### config.mk
export PLATFORM = ihp-sg13g2
export DESIGN_NAME = reduction_self_check
export DESIGN_NICKNAME = d
export VERILOG_FILES = /design/src/rtl/reduction_self_check.sv
export SDC_FILE = /design/constraint.sdc
export NUM_CORES = 1
export LEC_CHECK = 0
export ABC_AREA = 1
export ABC_CLOCK_PERIOD_IN_PS = 1800
export BUFFER_PORTS_ARGS = -buffer_cell sg13g2_buf_2
export CAP_MARGIN = 30
export CORE_MARGIN = 20
export CORE_UTILIZATION = 61
export DETAILED_ROUTE_END_ITERATION = 7
export PLACE_DENSITY_LB_ADDON = 0.1
export SYNTH_ARGS = -nofsm -noshare
export SYNTH_HDL_FRONTEND = slang
export SYNTH_SLANG_ARGS = --single-unit
### constraint.sdc
create_clock -name clock -period 1.8 [get_ports clock]
set_input_delay 0.36 -clock clock [delete_from_list [all_inputs] [get_ports clock]]
set_output_delay 0.36 -clock clock [all_outputs]
set_load 0.005 [all_outputs]
### src/rtl/reduction_self_check.sv
// Self-checking engine that streams WIDTH+2 deterministic patterns through wide AND/OR
// reductions and counts disagreements with equality references. Define REDCHK_XOR_EN to add an XOR/parity check.
module reduction_self_check #(
  parameter  int WIDTH = 68,
  parameter  int ERR_W = 8,
  localparam int IDX_W = $clog2(WIDTH + 2)
) (
  input  logic             clock,
  input  logic             reset,
  input  logic             start,
  input  logic             inject,
  output logic             busy,
  output logic             done,
  output logic             pass,
  output logic [ERR_W-1:0] err_count,
  output logic             first_err_valid,
  output logic [IDX_W-1:0] first_err_idx
);

  typedef enum logic [2:0] {
    IDLE  = 3'd0,
    GEN   = 3'd1,
    DRAIN = 3'd2,
    DONE  = 3'd3
  } state_t;

  localparam logic [IDX_W-1:0] LAST_IDX = IDX_W'(WIDTH + 1);

  // k=0 all zeros, k=1..WIDTH all ones with bit k-1 cleared, k=WIDTH+1 all ones
  function automatic logic [WIDTH-1:0] pattern_of(input logic [IDX_W-1:0] k);
    logic [WIDTH-1:0] p;
    for (int i = 0; i < WIDTH; i++) begin
      p[i] = (k != {IDX_W{1'b0}}) && (k != IDX_W'(i + 1));
    end
    return p;
  endfunction

`ifdef REDCHK_XOR_EN
  // Parity reference from an adder chain, so it shares no structure with the ^ tree
  function automatic logic popcount_lsb(input logic [WIDTH-1:0] v);
    logic [IDX_W-1:0] cnt;
    cnt = {IDX_W{1'b0}};
    for (int i = 0; i < WIDTH; i++) begin
      cnt = cnt + IDX_W'(v[i]);
    end
    return cnt[0];
  endfunction
`endif

  state_t           state_r;
  logic [WIDTH-1:0] pat_r;
  logic [IDX_W-1:0] pat_idx_r;
  logic             pat_vld_r;
  logic             drain_r;

  logic             s1_vld_r;
  logic [IDX_W-1:0] s1_idx_r;
  logic             and_r;
  logic             or_r;
  logic             ref_all1_r;
  logic             ref_nz_r;
`ifdef REDCHK_XOR_EN
  logic             xor_r;
  logic             ref_par_r;
`endif

  logic             inj_s;
  logic             mismatch_s;

  // inject applies to the pattern currently held in the pattern register during GEN
  assign inj_s = inject && (state_r == GEN);

  // Sequencer: issues patterns, then drains the pipeline before the done pulse
  always_ff @(posedge clock or negedge reset) begin
    if (!reset) begin
      state_r   <= IDLE;
      pat_r     <= {WIDTH{1'b0}};
      pat_idx_r <= {IDX_W{1'b0}};
      pat_vld_r <= 1'b0;
      drain_r   <= 1'b0;
      busy      <= 1'b0;
      done      <= 1'b0;
    end else begin
      done <= 1'b0;
      case (state_r)
        IDLE: begin
          if (start) begin
            state_r   <= GEN;
            pat_r     <= pattern_of({IDX_W{1'b0}});
            pat_idx_r <= {IDX_W{1'b0}};
            pat_vld_r <= 1'b1;
            busy      <= 1'b1;
          end else begin
            pat_vld_r <= 1'b0;
            busy      <= 1'b0;
          end
        end
        GEN: begin
          if (pat_idx_r == LAST_IDX) begin
            state_r   <= DRAIN;
            pat_vld_r <= 1'b0;
            drain_r   <= 1'b0;
          end else begin
            pat_r     <= pattern_of(pat_idx_r + {{(IDX_W-1){1'b0}}, 1'b1});
            pat_idx_r <= pat_idx_r + {{(IDX_W-1){1'b0}}, 1'b1};
            pat_vld_r <= 1'b1;
          end
        end
        DRAIN: begin
          if (drain_r) begin
            state_r <= DONE;
            done    <= 1'b1;
          end else begin
            drain_r <= 1'b1;
          end
        end
        DONE: begin
          state_r <= IDLE;
          busy    <= 1'b0;
        end
        default: begin
          state_r   <= IDLE;
          pat_vld_r <= 1'b0;
          busy      <= 1'b0;
        end
      endcase
    end
  end

  // Stage 1: reductions under test alongside their independent references
  always_ff @(posedge clock or negedge reset) begin
    if (!reset) begin
      s1_vld_r   <= 1'b0;
      s1_idx_r   <= {IDX_W{1'b0}};
      and_r      <= 1'b0;
      or_r       <= 1'b0;
      ref_all1_r <= 1'b0;
      ref_nz_r   <= 1'b0;
`ifdef REDCHK_XOR_EN
      xor_r      <= 1'b0;
      ref_par_r  <= 1'b0;
`endif
    end else begin
      s1_vld_r   <= pat_vld_r;
      s1_idx_r   <= pat_idx_r;
      and_r      <= &pat_r;
      or_r       <= |pat_r;
      ref_all1_r <= (pat_r == {WIDTH{1'b1}}) ^ inj_s;
      ref_nz_r   <= (pat_r != {WIDTH{1'b0}});
`ifdef REDCHK_XOR_EN
      xor_r      <= ^pat_r;
      ref_par_r  <= popcount_lsb(pat_r);
`endif
    end
  end

  // Stage 2 compare: any failing check counts the pattern once
  always_comb begin
    mismatch_s = (and_r != ref_all1_r) || (or_r != ref_nz_r);
`ifdef REDCHK_XOR_EN
    mismatch_s = mismatch_s || (xor_r != ref_par_r);
`endif
  end

  // Result bookkeeping: cleared on start, pass only refreshed on the edge into DONE
  always_ff @(posedge clock or negedge reset) begin
    if (!reset) begin
      err_count       <= {ERR_W{1'b0}};
      first_err_valid <= 1'b0;
      first_err_idx   <= {IDX_W{1'b0}};
      pass            <= 1'b0;
    end else if ((state_r == IDLE) && start) begin
      err_count       <= {ERR_W{1'b0}};
      first_err_valid <= 1'b0;
      first_err_idx   <= {IDX_W{1'b0}};
      pass            <= 1'b0;
    end else begin
      if (s1_vld_r && mismatch_s) begin
        if (err_count != {ERR_W{1'b1}}) begin
          err_count <= err_count + {{(ERR_W-1){1'b0}}, 1'b1};
        end
        if (!first_err_valid) begin
          first_err_valid <= 1'b1;
          first_err_idx   <= s1_idx_r;
        end
      end
      if ((state_r == DRAIN) && drain_r) begin
        pass <= (err_count == {ERR_W{1'b0}});
      end
    end
  end

endmodule

# Yosys cells after proc, flatten, opt, wreduce, memory -nomap -nowiden
# Cells that the tools add are included.
[totals]
regBits = 111
output_inout_bits = 19
wordCells = 220
[op_classes]
n_addsub = 2
n_eq_ne = 81
n_mux = 28
bitwise_logic = 1
n_reduce_logical = 91
[ops]
columns = ["operator", "count"]
rows = [
  ["!= test 7 x 6 -> 1 bit (second input constant)", 32],
  ["two-way mux 68 bit", 2],
  ["case mux 68 bit (2 select lines)", 1],
  ["!= test 7 x 5 -> 1 bit (second input constant)", 16],
  ["logical AND 1 bit", 72],
  ["equality test 68 bit (second input constant)", 1],
  ["AND reduction 68 bit", 1],
  ["nonzero test 68 bit", 1],
  ["OR reduction 68 bit", 1],
  ["!= test 7 x 4 -> 1 bit (second input constant)", 8],
  ["two-way mux 7 bit", 5],
  ["!= test 7 bit (second input constant)", 5],
  ["!= test 7 x 3 -> 1 bit (second input constant)", 4],
  ["two-way mux 8 bit", 3],
  ["!= test 7 x 2 -> 1 bit (second input constant)", 2],
  ["case mux 7 bit (2 select lines)", 1],
  ["nonzero test 2 bit", 5],
  ["two-way mux 1 bit", 9],
  ["two-way mux 3 bit", 3],
  ["case mux 3 bit (3 select lines)", 1],
  ["adder 8 x 1 -> 8 bit (second input constant)", 1],
  ["zero test 8 bit", 1],
  ["!= test 8 bit (second input constant)", 1],
  ["adder 7 x 1 -> 7 bit (second input constant)", 1],
  ["16 further kinds", 26],
]

# Logic depth before layout (Yosys ltp)
# Gate-level depths: netlist (run 1).
[depth]
word_depth = 5
depth_mapped = 13
depth_no_buf = 10

# Least setup slack after synthesis (run 1)
# OpenSTA, ideal clock, no wires.
[synth_path]
path_type = "reg-to-reg"
startpoint = "register pat_idx_r[1]"
endpoint = "register pat_r[66]"
arrival_time_ns = 1.105
required_time_ns = 1.681
setup_slack_ns = 0.576
stages_incl_launch_ff = 13
n_path_buf = 4
period_less_slack_ns = 1.224
path_cell_list = "dfrbpq_1 buf_8 nand2_2 nor2_2 nand3_1 inv_2 nand2_2 nor2b_2 buf_8 buf_16 buf_16 nand2_1 nand2_2"
[synth_between]
elab_chain_cells = 5
elab_cells_between_ends = 9
classes_between = "add/sub (1); eq/ne (3); mux (2); reduce/logical (3)"
[synth_rtl]
columns = ["element", "line", "text"]
rows = [
  ["start, declared", "52", "logic [IDX_W-1:0] pat_idx_r;"],
  ["start signal, assigned", "78", "pat_idx_r <= {IDX_W{1'b0}};"],
  ["start signal, assigned", "90", "pat_idx_r <= {IDX_W{1'b0}};"],
  ["start signal, assigned", "105", "pat_idx_r <= pat_idx_r + {{(IDX_W-1){1'b0}}, 1'b1};"],
  ["adder 7 x 1 -> 7 bit", "104", "pat_r <= pattern_of(pat_idx_r + {{(IDX_W-1){1'b0}}, 1'b1});"],
  ["!= test 7 bit or nonzero test 7 bit (tied branches)", "33", "p[i] = (k != {IDX_W{1'b0}}) && (k != IDX_W'(i + 1));"],
  ["logical AND 1 bit", "33", ""],
  ["two-way mux 68 bit", "99", "if (pat_idx_r == LAST_IDX) begin"],
  ["case mux 68 bit (2 select lines)", "85", "case (state_r)"],
  ["end signal, assigned", "77", "pat_r <= {WIDTH{1'b0}};"],
  ["end signal, assigned", "89", "pat_r <= pattern_of({IDX_W{1'b0}});"],
  ["end signal, assigned", "104", ""],
  ["end, declared", "51", "logic [WIDTH-1:0] pat_r;"],
]
# Parallel ways exist; a longest one is shown, timed or not. The select of a mux whose other input is x is not followed.
# A chain may end at the register's enable or synchronous reset.

# Final worst setup path (run 1)
[layout_path]
startpoint = "register pat_idx_r[2]"
endpoint = "register pat_r[19]"
[layout_between]
elab_chain_cells = 5
elab_cells_between_ends = 9
classes_between = "add/sub (1); eq/ne (3); mux (2); reduce/logical (3)"
[layout_rtl]
columns = ["element", "line"]
rows = [
  ["adder 7 x 1 -> 7 bit", "104"],
  ["!= test 7 x 5 -> 1 bit or nonzero test 7 bit (tied branches)", "33"],
  ["logical AND 1 bit", "33"],
  ["two-way mux 68 bit", "99"],
  ["case mux 68 bit (2 select lines)", "85"],
]
# Parallel ways exist; a longest one is shown, timed or not. The select of a mux whose other input is x is not followed.

==> out/results.env, run 1 <==
STATUS='complete, but fails checks'
VIOLATED_CHECKS='fanout limit'
LAYOUT.CORE_UTILIZATION_PCT=66.38
TIMING.FINAL.CRIT_PERIOD_NS=1.580
FIRST_GLOBAL_VIAS=4429
NNETSFINAL=732
CTS-RESIZED-GATES=0
POWER_FRAC_CLOCK_PCT=27.8
SWSHARE_PCT=15.43
DRV_CAP=0
CRITICAL-PATH-SLOWEST-CELL='nor4_2'
CRITPATHREQUIREDTIME_NS=2.02
SYNTH_TOP_AREA_CELL='dfrbpq_1'
CRIT_PATH_FREQUENT_CELL='nand2_2'
POST-CTS-SETUP-BUFFERS=0
HOLD_SLACK_NS=0.2097
CRITICAL_PATH.MAX_STAGE_DELAY_NS=0.35
TIMING.CRITICAL_PATH.FANOUT_MAX=8
CELLPOWERDENSITY_nW_PER_UM2=424.5
GRT.TOTAL_USAGE_PCT=8.414
SYNTH_TOP_AREA_SHARE_PCT=53.18
PORTBUFFERS=22
FINALCRITPERIODSHARE_PCT=87.75
TRITONCTS='built'
WORSTSETUPENDPOINTTYPE='register'
STARTPOINT_TYPE='register'
CORE-AREA_SQ_UM=15870
DRT_FIRST_ITER_VIOLATIONS=205
PATH_CELLS='inv_1 -> nor2_2 -> nand2_2 -> nand2_2 -> inv_1 -> nor4_2 -> buf_1 -> nand2_1 -> nand2_2 -> nand2_1'
YS.WARNINGS.COUNT=1
POSTSYNTHAREAPERCELL_SQ_UM=15.40
UNREPAIRED_SETUP_ENDPOINTS_AFTER_GLOBAL_ROUTING='no'
TIMING.CRITICAL_PATH.ARRIVAL_NS=1.80
CLOCK_TREE.ROOT_CELL='buf_4'
DETAILEDPLACE.WORSTSLACK_NS=0.2506
SYNTH_CELL_TYPE_COUNT=31
FINALPOWER_uW=4471
WORST_SLEW_PIN_SLEW_NS=0.4893
SYN_NETS=650
TOTAL_NEG_SETUP_SLACK_NS=0
ANTENNA_FOUND_INITIAL=0
POST_ROUTE_CLOCK_SKEW_NS=0.004668
GRT_MAX_DEGREE=17
DETAILROUTE.VIA_COUNT=4440
TRITONCTS.NUM_BUFFERS=17
FINALHOLDVIOLCOUNT=0
POST_ROUTE_CELLS_DRIVE_ABOVE_1_SHARE_PCT=11.37
SYNTH_FLOP_CELL='dfrbpq_1'
CELL_AREA_AFTER_TECHNOLOGY_MAPPING_SQ_UM=9948
NUMBER_OF_MAX_FANOUT_VIOLATIONS_IN_THE_FINAL_REPORT=1
CRITICAL_PATH.TOP_DELAY_FAMILY='simple AND/OR/NAND/NOR gates'
REG2REG_SLACK_NS=0.22
ROUTE.FINAL.WIRE_LENGTH_UM=16980
ROUTABILITYCONGESTION=0.4744
CTS_SINKS=108
MOST_USED_CELLS_IN_THE_LAYOUT_EXCLUDING_FILL_AND_TAP_CELLS='185 x nand2_1, 108 x dfrbpq_1, 79 x inv_1, 70 x buf_1, 68 x nand3_1'
CLOCK.FMAX_MHz=633.1
DIE_W_UM=167.7
GRT_OVERFLOW=0
TIMING_WORST_SETUP_PATH_TYPE='register to register'
DIE_Y_UM=167.7
P_INT_uW=3780
HOLD_BUFFER_COUNT_AT_CTS=0
RELSLEWSLACK_PCT=80.49
POSTSYNTHREGISTERBITS=108
SEQPWRFRAC_PCT=68.8
WL_PER_CELL_UM=23.27
DRT-PASS1-ITER-COUNT=5
MULTI_INPUT_AREA_SQ_UM=3638
SYNTH_TOP_CELLS_BY_AREA='dfrbpq_1 53%, nand2_1 13%, nand3_1 6.2%'
ANTENNA-DIODE-COUNT=0
CTS-ROOT-TO-SINK-BUFFERS=2
FIRST_PASS_GRT_WIRE_LENGTH_UM=27670
WORST-PATH-BUF-INV=3
FINAL-SEQ-AREA_SQ_UM=5291
CLK_PIN_SLEW_NS=0.04
SYNTHESIS.INSTANCES=646
P_SWITCHING_uW=690.0
FINAL_ANTENNA_NET_COUNT=0
FLOORPLAN.INITIALDENSITY_PCT=62.70
FINAL.FILL_COUNT=811
POWER.STATIC_LEAKAGE_uW=0.3922
COMB_POWER_SHARE_PCT=3.4
FP-ROW-COUNT=33
WORST_SETUP_SLACK_AFTER_LAYOUT_NS=0.2205
SETUP_VIOLATIONS=0
WORSTSKEWPAIRLATENCY_NS=0.34
NUMBER_OF_WELL_TAPS=0
DPL.HPWL_UM=12940
AREA_GROWTH_SYN_TO_LAYOUT_PCT=5.873
CTS_MAX_LEVEL=4
IR_DROP_V=0.006799
YOSYSSEQAREASHARE_PCT=53.18
ROUTE.DETAILED.DRC=0
LAYOUT_COMMONEST_CELL='nand2_1'
SLEW_VIOLATIONS=0
DRT-VIAS-PER-INSTANCE=6.082
DIEAREA_SQ_UM=28130
WORST_HOLD_PATH_TYPE='register to register'
PIN_COUNT=23
## routing by layer
metal   GRT usage, %  part of all wire, %  wire length, um
Metal5             0                 0.30               51
Metal4        0.1455                  4.0              686
Metal3         13.48                   45             7617
Metal2         20.92                   51             8629
## worst reg2reg max path, delay by kind of cell (launching register included)
family	cells	stage delay (ns)
buffers and inverters	3	0.43
AND/OR/NAND/NOR	7	0.77
flip-flops	1	0.26
## Yosys cell counts (7+ instances only)
cell / number
inv_1: 75
o21ai_1: 51
nor3_1: 10
nand2_1: 185
buf_2: 7
nor2_1: 30
nand4_1: 23
dfrbpq_1: 108
nand2_2: 27
buf_4: 8
nand3_1: 68
buf_8: 9
## worst paths after layout
| kind | from | end | cells after the start |
|---|---|---|---|
| max | pat_idx_r[2] | pat_r[19] | 10 |
| min | pat_vld_r | s1_vld_r | 0 |
| max reg2reg | pat_idx_r[2] | pat_r[19] | 10 |
| min reg2reg | pat_vld_r | s1_vld_r | 0 |
| max in group asynchronous | reset | pat_r[40] | 3 |
| min in group asynchronous | reset | pat_r[57] | 2 |
## stage by stage
stage | instances | cell area (sq um)
CTS | 730 | 10530
global route | 730 | 10530
detailed placement | 709 | 10120
finish | 730 | 10530
global placement | 709 | 10120
floorplan | 646 | 9948
## area by class of cell
class | instances | area share, %
multi-input cells | 425 | 34.54
repair buffers | 95 | 6.977
clock inverters | 4 | 0.2067
clock buffers | 17 | 3.721
flip-flops and latches | 108 | 50.23
inverters | 81 | 4.324
## registers in the layout (all words and copies together) (netlist names)
name	cells
busy	1
pat_idx_r	7
drain_r	1
err_count	8
s1_vld_r	1
state_r	2
pat_r	68
and_r	1
first_err_idx	7
pass	1
first_err_valid	1
pat_vld_r	1
ref_all1_r	1
done	1
s1_idx_r	7
## power groups by stage
stage | Clock [uW] | Sequential [uW] | Combinational, uW
2_1_floorplan | 0 | 3100 | 66.3
4_1_cts | 1270 | 3080 | 154
6_report | 1240 | 3080 | 151
3_3_place_gp | 0 | 3100 | 150
3_5_place_dp | 0 | 3110 | 153
5_1_grt | 1350 | 3080 | 174
## cells by family (layout without fill, tap and decap cells)
group           after synthesis  after routing  synth area share, %
simple gates                364            364                30.71
buf+inv                     113            197                10.25
flops                       108            108                53.18
compound gates               58             58                5.380
xor+xnor                      2              2               0.2918
mux                           1              1               0.1824
Note: power is estimated with default switching activity, not from simulation.
==> run 2: changes to the inputs <==
ABC_AREA = unset   (was 1)
ABC_CLOCK_PERIOD_IN_PS = 1250   (was 1800)
CORE_UTILIZATION = 54   (was 61)
clock period = 1.25 ns   (was 1.8 ns; I/O delays follow)
==> run 2 against run 1 <==
  * The run still ends with fanout limit unresolved
  * Global-route usage shrank 0.82 points
  * Cell count decreased by 13%
  * Total power up 54%
  * Area after synthesis is 6.7% lower
  * Sequential power is 53% higher
  * Sequential cell count did not move
  * Non-clock buffer count increased by 35
  * Critical path depth decreased by 3
  * Critical path type unchanged
==> out/results.env, run 2 <==
SWSHARE_PCT=16.28  # was 15.43%
DRT-PASS1-ITER-COUNT=4  # was 5
METAL4ROUTEDLENGTH_UM=414  # was 686 um
METAL3_LENGTH_UM=7008  # was 7617 um
DIE_W_UM=171.1  # was 167.7 um
GRT_MAX_DEGREE=17  # unchanged
SETUP_VIOLATIONS=0  # unchanged
PIN_COUNT=23  # unchanged
DETAILED_PLACE.AREA_SQ_UM=9631  # was 10,120 sq um
CLOCK_TREE.ROOT_CELL='buf_4'  # unchanged
RR_STARTPOINT='pat_idx_r[0]'  # was pat_idx_r[2]
CLK_PIN_SLEW_NS=0.04  # about the same
DPL.HPWL_UM=11940  # was 12,940 um
SYNTHESIS.INSTANCES=528  # was 646
ANTENNA-DIODE-COUNT=0  # unchanged
DETAILEDPLACE.WORSTSLACK_NS=-0.05513  # was 0.2506 ns
DETAILROUTE.VIA_COUNT=3939  # was 4,440
MOST_USED_CELLS_IN_THE_LAYOUT_EXCLUDING_FILL_AND_TAP_CELLS='102 x dfrbpq_1, 100 x nand2_1, 78 x o21ai_1, 72 x nor2_1, 72 x buf_1'  # was 185 x nand2_1, 108 x dfrbpq_1, 79 x inv_1, 70 x buf_1, 68 x nand3_1
RELSLEWSLACK_PCT=88.59  # was 80.49%
SYNTH_FLOP_CELL='dfrbpq_1'  # unchanged
IR_DROP_V=0.01033  # was 0.006799 V
SYNTH_TOP_AREA_SHARE_PCT=56.98  # was 53.18%
NETLIST_TOP_CELLS_COUNT='108 x dfrbpq_1, 103 x nand2_1, 78 x o21ai_1'  # was 185 x nand2_1, 108 x dfrbpq_1, 75 x inv_1
YS.WARNINGS.COUNT=1  # unchanged
BIGGESTREGSBYFLOPS='pat_r: 68 flops, err_count: 8 flops'  # unchanged
FINAL.FILL_COUNT=799  # was 811
DIE_Y_UM=171.1  # was 167.7 um
LAYOUT_COMMONEST_CELL='dfrbpq_1'  # was nand2_1
WORST_SLEW_PIN_SLEW_NS=0.2860  # was 0.4893 ns
POSTSYNTHREGISTERBITS=108  # unchanged
PATH_CELLS='and4_1 -> and3_2 -> o21ai_1 -> nand2_2 -> buf_8 -> buf_8 -> o21ai_1'  # was inv_1 -> nor2_2 -> nand2_2 -> nand2_2 -> inv_1 -> nor4_2 -> buf_1 -> nand2_1 -> nand2_2 -> nand2_1
UNREPAIRED_SETUP_ENDPOINTS_AFTER_GLOBAL_ROUTING='yes'  # was no
TRITONCTS.NUM_BUFFERS=17  # unchanged
CLOCK.FMAX_MHz=813.0  # was 633.1 MHz
POST_ROUTE_CLOCK_SKEW_NS=0.006611  # was 0.004668 ns
ROUTE.FINAL.WIRE_LENGTH_UM=15920  # was 16,980 um
ROUTE.DETAILED.DRC=0  # unchanged
SYNTH_TOP_CELLS_BY_AREA='dfrbpq_1 57%, nand2_1 8.1%, o21ai_1 7.6%'  # was dfrbpq_1 53%, nand2_1 13%, nand3_1 6.2%
TIMING.CRITICAL_PATH.ARRIVAL_NS=1.44  # was 1.80 ns
POWER_FRAC_CLOCK_PCT=25.8  # was 27.8%
SYN_NETS=532  # was 650
NUMBER_OF_WELL_TAPS=0  # unchanged
CELLPOWERDENSITY_nW_PER_UM2=651.4  # was 424.5 nW/um^2
NUMBER_OF_MAX_FANOUT_VIOLATIONS_IN_THE_FINAL_REPORT=1  # unchanged
POST_ROUTE_CELLS_DRIVE_ABOVE_1_SHARE_PCT=16.30  # was 11.37%
STARTPOINT_TYPE='register'  # unchanged
DRT-VIAS-PER-INSTANCE=6.174  # was 6.082
GRT.TOTAL_USAGE_PCT=7.598  # was 8.414%
FIRST_GLOBAL_VIAS=4045  # was 4,429
POWER.STATIC_LEAKAGE_uW=0.4347  # was 0.3922 uW
POSTSYNTHAREAPERCELL_SQ_UM=17.59  # was 15.40 sq um
FIRST_PASS_GRT_WIRE_LENGTH_UM=25330  # was 27,670 um
NNETSFINAL=640  # was 732
SYNTH_TOP_AREA_CELL='dfrbpq_1'  # unchanged
FP-ROW-COUNT=33  # unchanged
SLEW_VIOLATIONS=0  # unchanged
YOSYSSEQAREASHARE_PCT=56.98  # was 53.18%
DRT_FIRST_ITER_VIOLATIONS=230  # was 205
MAX_FLOP_REGISTER='pat_r'  # unchanged
FINISH.INSTANCE_AREA_SQ_UM=10540  # was 10,530 sq um
WORST_HOLD_STARTPOINT='inject'  # was pat_vld_r
TIMING_WORST_SETUP_PATH_TYPE='register to register'  # unchanged
GRT_OVERFLOW=0  # unchanged
WORST_SETUP_SLACK_AFTER_LAYOUT_NS=0.01998  # was 0.2205 ns
WORSTSKEWPAIRLATENCY_NS=0.34  # about the same
COUNT_OF_PLACED_STANDARD_CELLS_IN_THE_FINAL_LAYOUT_FILLERS_LEFT_OUT=638  # was 730
COMB_POWER_SHARE_PCT=5.7  # was 3.4%
CTS-ROOT-TO-SINK-BUFFERS=2  # unchanged
WORSTSETUPENDPOINTTYPE='register'  # unchanged
WL_PER_CELL_UM=24.95  # was 23.27 um
PORTBUFFERS=22  # unchanged
CTS_SINKS=108  # unchanged
YOSYS.CELL_COUNT.TOP_TYPE='dfrbpq_1'  # was nand2_1
CRITPATHREQUIREDTIME_NS=1.46  # was 2.02 ns
FINAL_ANTENNA_NET_COUNT=0  # unchanged
CTS_MAX_LEVEL=4  # unchanged
ANTENNA_FOUND_INITIAL=0  # unchanged
CELL_AREA_AFTER_TECHNOLOGY_MAPPING_SQ_UM=9286  # was 9948 sq um
LARGEST_REGISTER_FFS=68  # unchanged
FINALCRITPERIODSHARE_PCT=98.40  # was 87.75%
SYNTH_CELL_TYPE_COUNT=32  # was 31
ROUTABILITYCONGESTION=0.4694  # was 0.4744
HOLD_SLACK_NS=0.09986  # was 0.2097 ns
STARTPOINT='pat_idx_r[0]'  # was pat_idx_r[2]
TIMING.CRITICAL_PATH.FANOUT_MAX=8  # unchanged
P_INT_uW=5747  # was 3780 uW
CRITICAL-PATH-SLOWEST-CELL='nand2_2'  # was nor4_2
CORE-AREA_SQ_UM=16290  # was 15,870 sq um
SEQPWRFRAC_PCT=68.5  # was 68.8%
STATUS='complete, but fails checks'  # unchanged
WORST_HOLD_PATH_TYPE='input port to register'  # was register to register
TRITONCTS='built'  # unchanged
TIMING.FINAL.CRIT_PERIOD_NS=1.230  # was 1.580 ns
DRV_CAP=0  # unchanged
DIEAREA_SQ_UM=29290  # was 28,130 sq um
FINALHOLDVIOLCOUNT=0  # unchanged
P_SWITCHING_uW=1118  # was 690.0 uW
AREA_GROWTH_SYN_TO_LAYOUT_PCT=13.50  # was 5.873%
WL_METAL2_UM=8476  # was 8629 um
CRITICAL_PATH.MAX_STAGE_DELAY_NS=0.21  # was 0.35 ns
VIOLATED_CHECKS='fanout limit'  # unchanged
PLACED_INSTANCE_COUNT=604  # was 709
FLOORPLAN.INITIALDENSITY_PCT=57.02  # was 62.70%
-- run 2: layout make-up --
type / instances / area (sq um) / area share, %
inverters: 8 / 43.55 / 0.4132
repair buffers: 130 / 1470 / 13.94
flip-flops and latches: 108 / 5302 / 50.30
clock inverters: 4 / 21.77 / 0.2066
multi-input cells: 371 / 3311 / 31.42
clock buffers: 17 / 391.9 / 3.718
-- run 2: cells by family after synthesis --
kind of cell / synth area share, %
DFF: 56.98
xor gates and xnor gates: 0.9379
AOI/OAI and AO/OA: 10.57
and+or+nand+nor: 22.86
buffers and inverters: 8.265
muxes: 0.3908
-- run 2: critical path: cells and delay by family, from the launching register on --
kind / cells / cell delay (ns)
buf+inv: 2 / 0.24
flops: 1 / 0.20
simple gates: 3 / 0.46
compound gates: 2 / 0.20
-- run 2: layer usage --
layer,part of all wire [%],global-route usage [%]
Metal2,53,18.86
Metal3,44,12.28
Metal4,2.6,0
Metal5,0.11,0
-- run 2: power groups by stage --
| stage | registers (uW) | logic (uW) | clock network [uW] |
|---|---|---|---|
| 3_5_place_dp | 4720 | 393 | 0 |
| 6_report | 4700 | 391 | 1770 |
| 2_1_floorplan | 4680 | 206 | 0 |
| 4_1_cts | 4690 | 396 | 1820 |
| 3_3_place_gp | 4720 | 377 | 0 |
| 5_1_grt | 4720 | 447 | 1950 |
-- run 2: repair_timing --
action | in CTS | in global routing
gates cloned | 0 | 0
pin swaps | 1 | 61
setup buffers | 1 | 13
endpoints found under the hold margin | 0 | 0
setup endpoints to repair | 33 | 73
resized for setup | 3 | 51
hold buffers | 0 | 0
-- run 2: final timing paths --
kind                          endpoint  slack, ns  depth (start not counted)
max in group asynchronous    pat_r[37]       0.71                          3
max reg2reg                  pat_r[34]       0.02                          7
max                          pat_r[34]       0.02                          7
min in group asynchronous  s1_idx_r[3]       0.20                          2
min reg2reg                   s1_vld_r       0.22                          0
min                         ref_all1_r        0.1                          3
-- run 2: stage by stage --
stage / total power (uW) / TNS, ns / utilization [%]
final: 6865 / 0 / 64.72
after global routing: 7117 / -2.531 / 64.72
after CTS: 6909 / -0.07087 / 61.87
after detailed placement: 5115 / -0.1192 / 59.14
after global placement: 5095 / -0.009343 / 59.14
after floorplan: 4882 / 0 / -
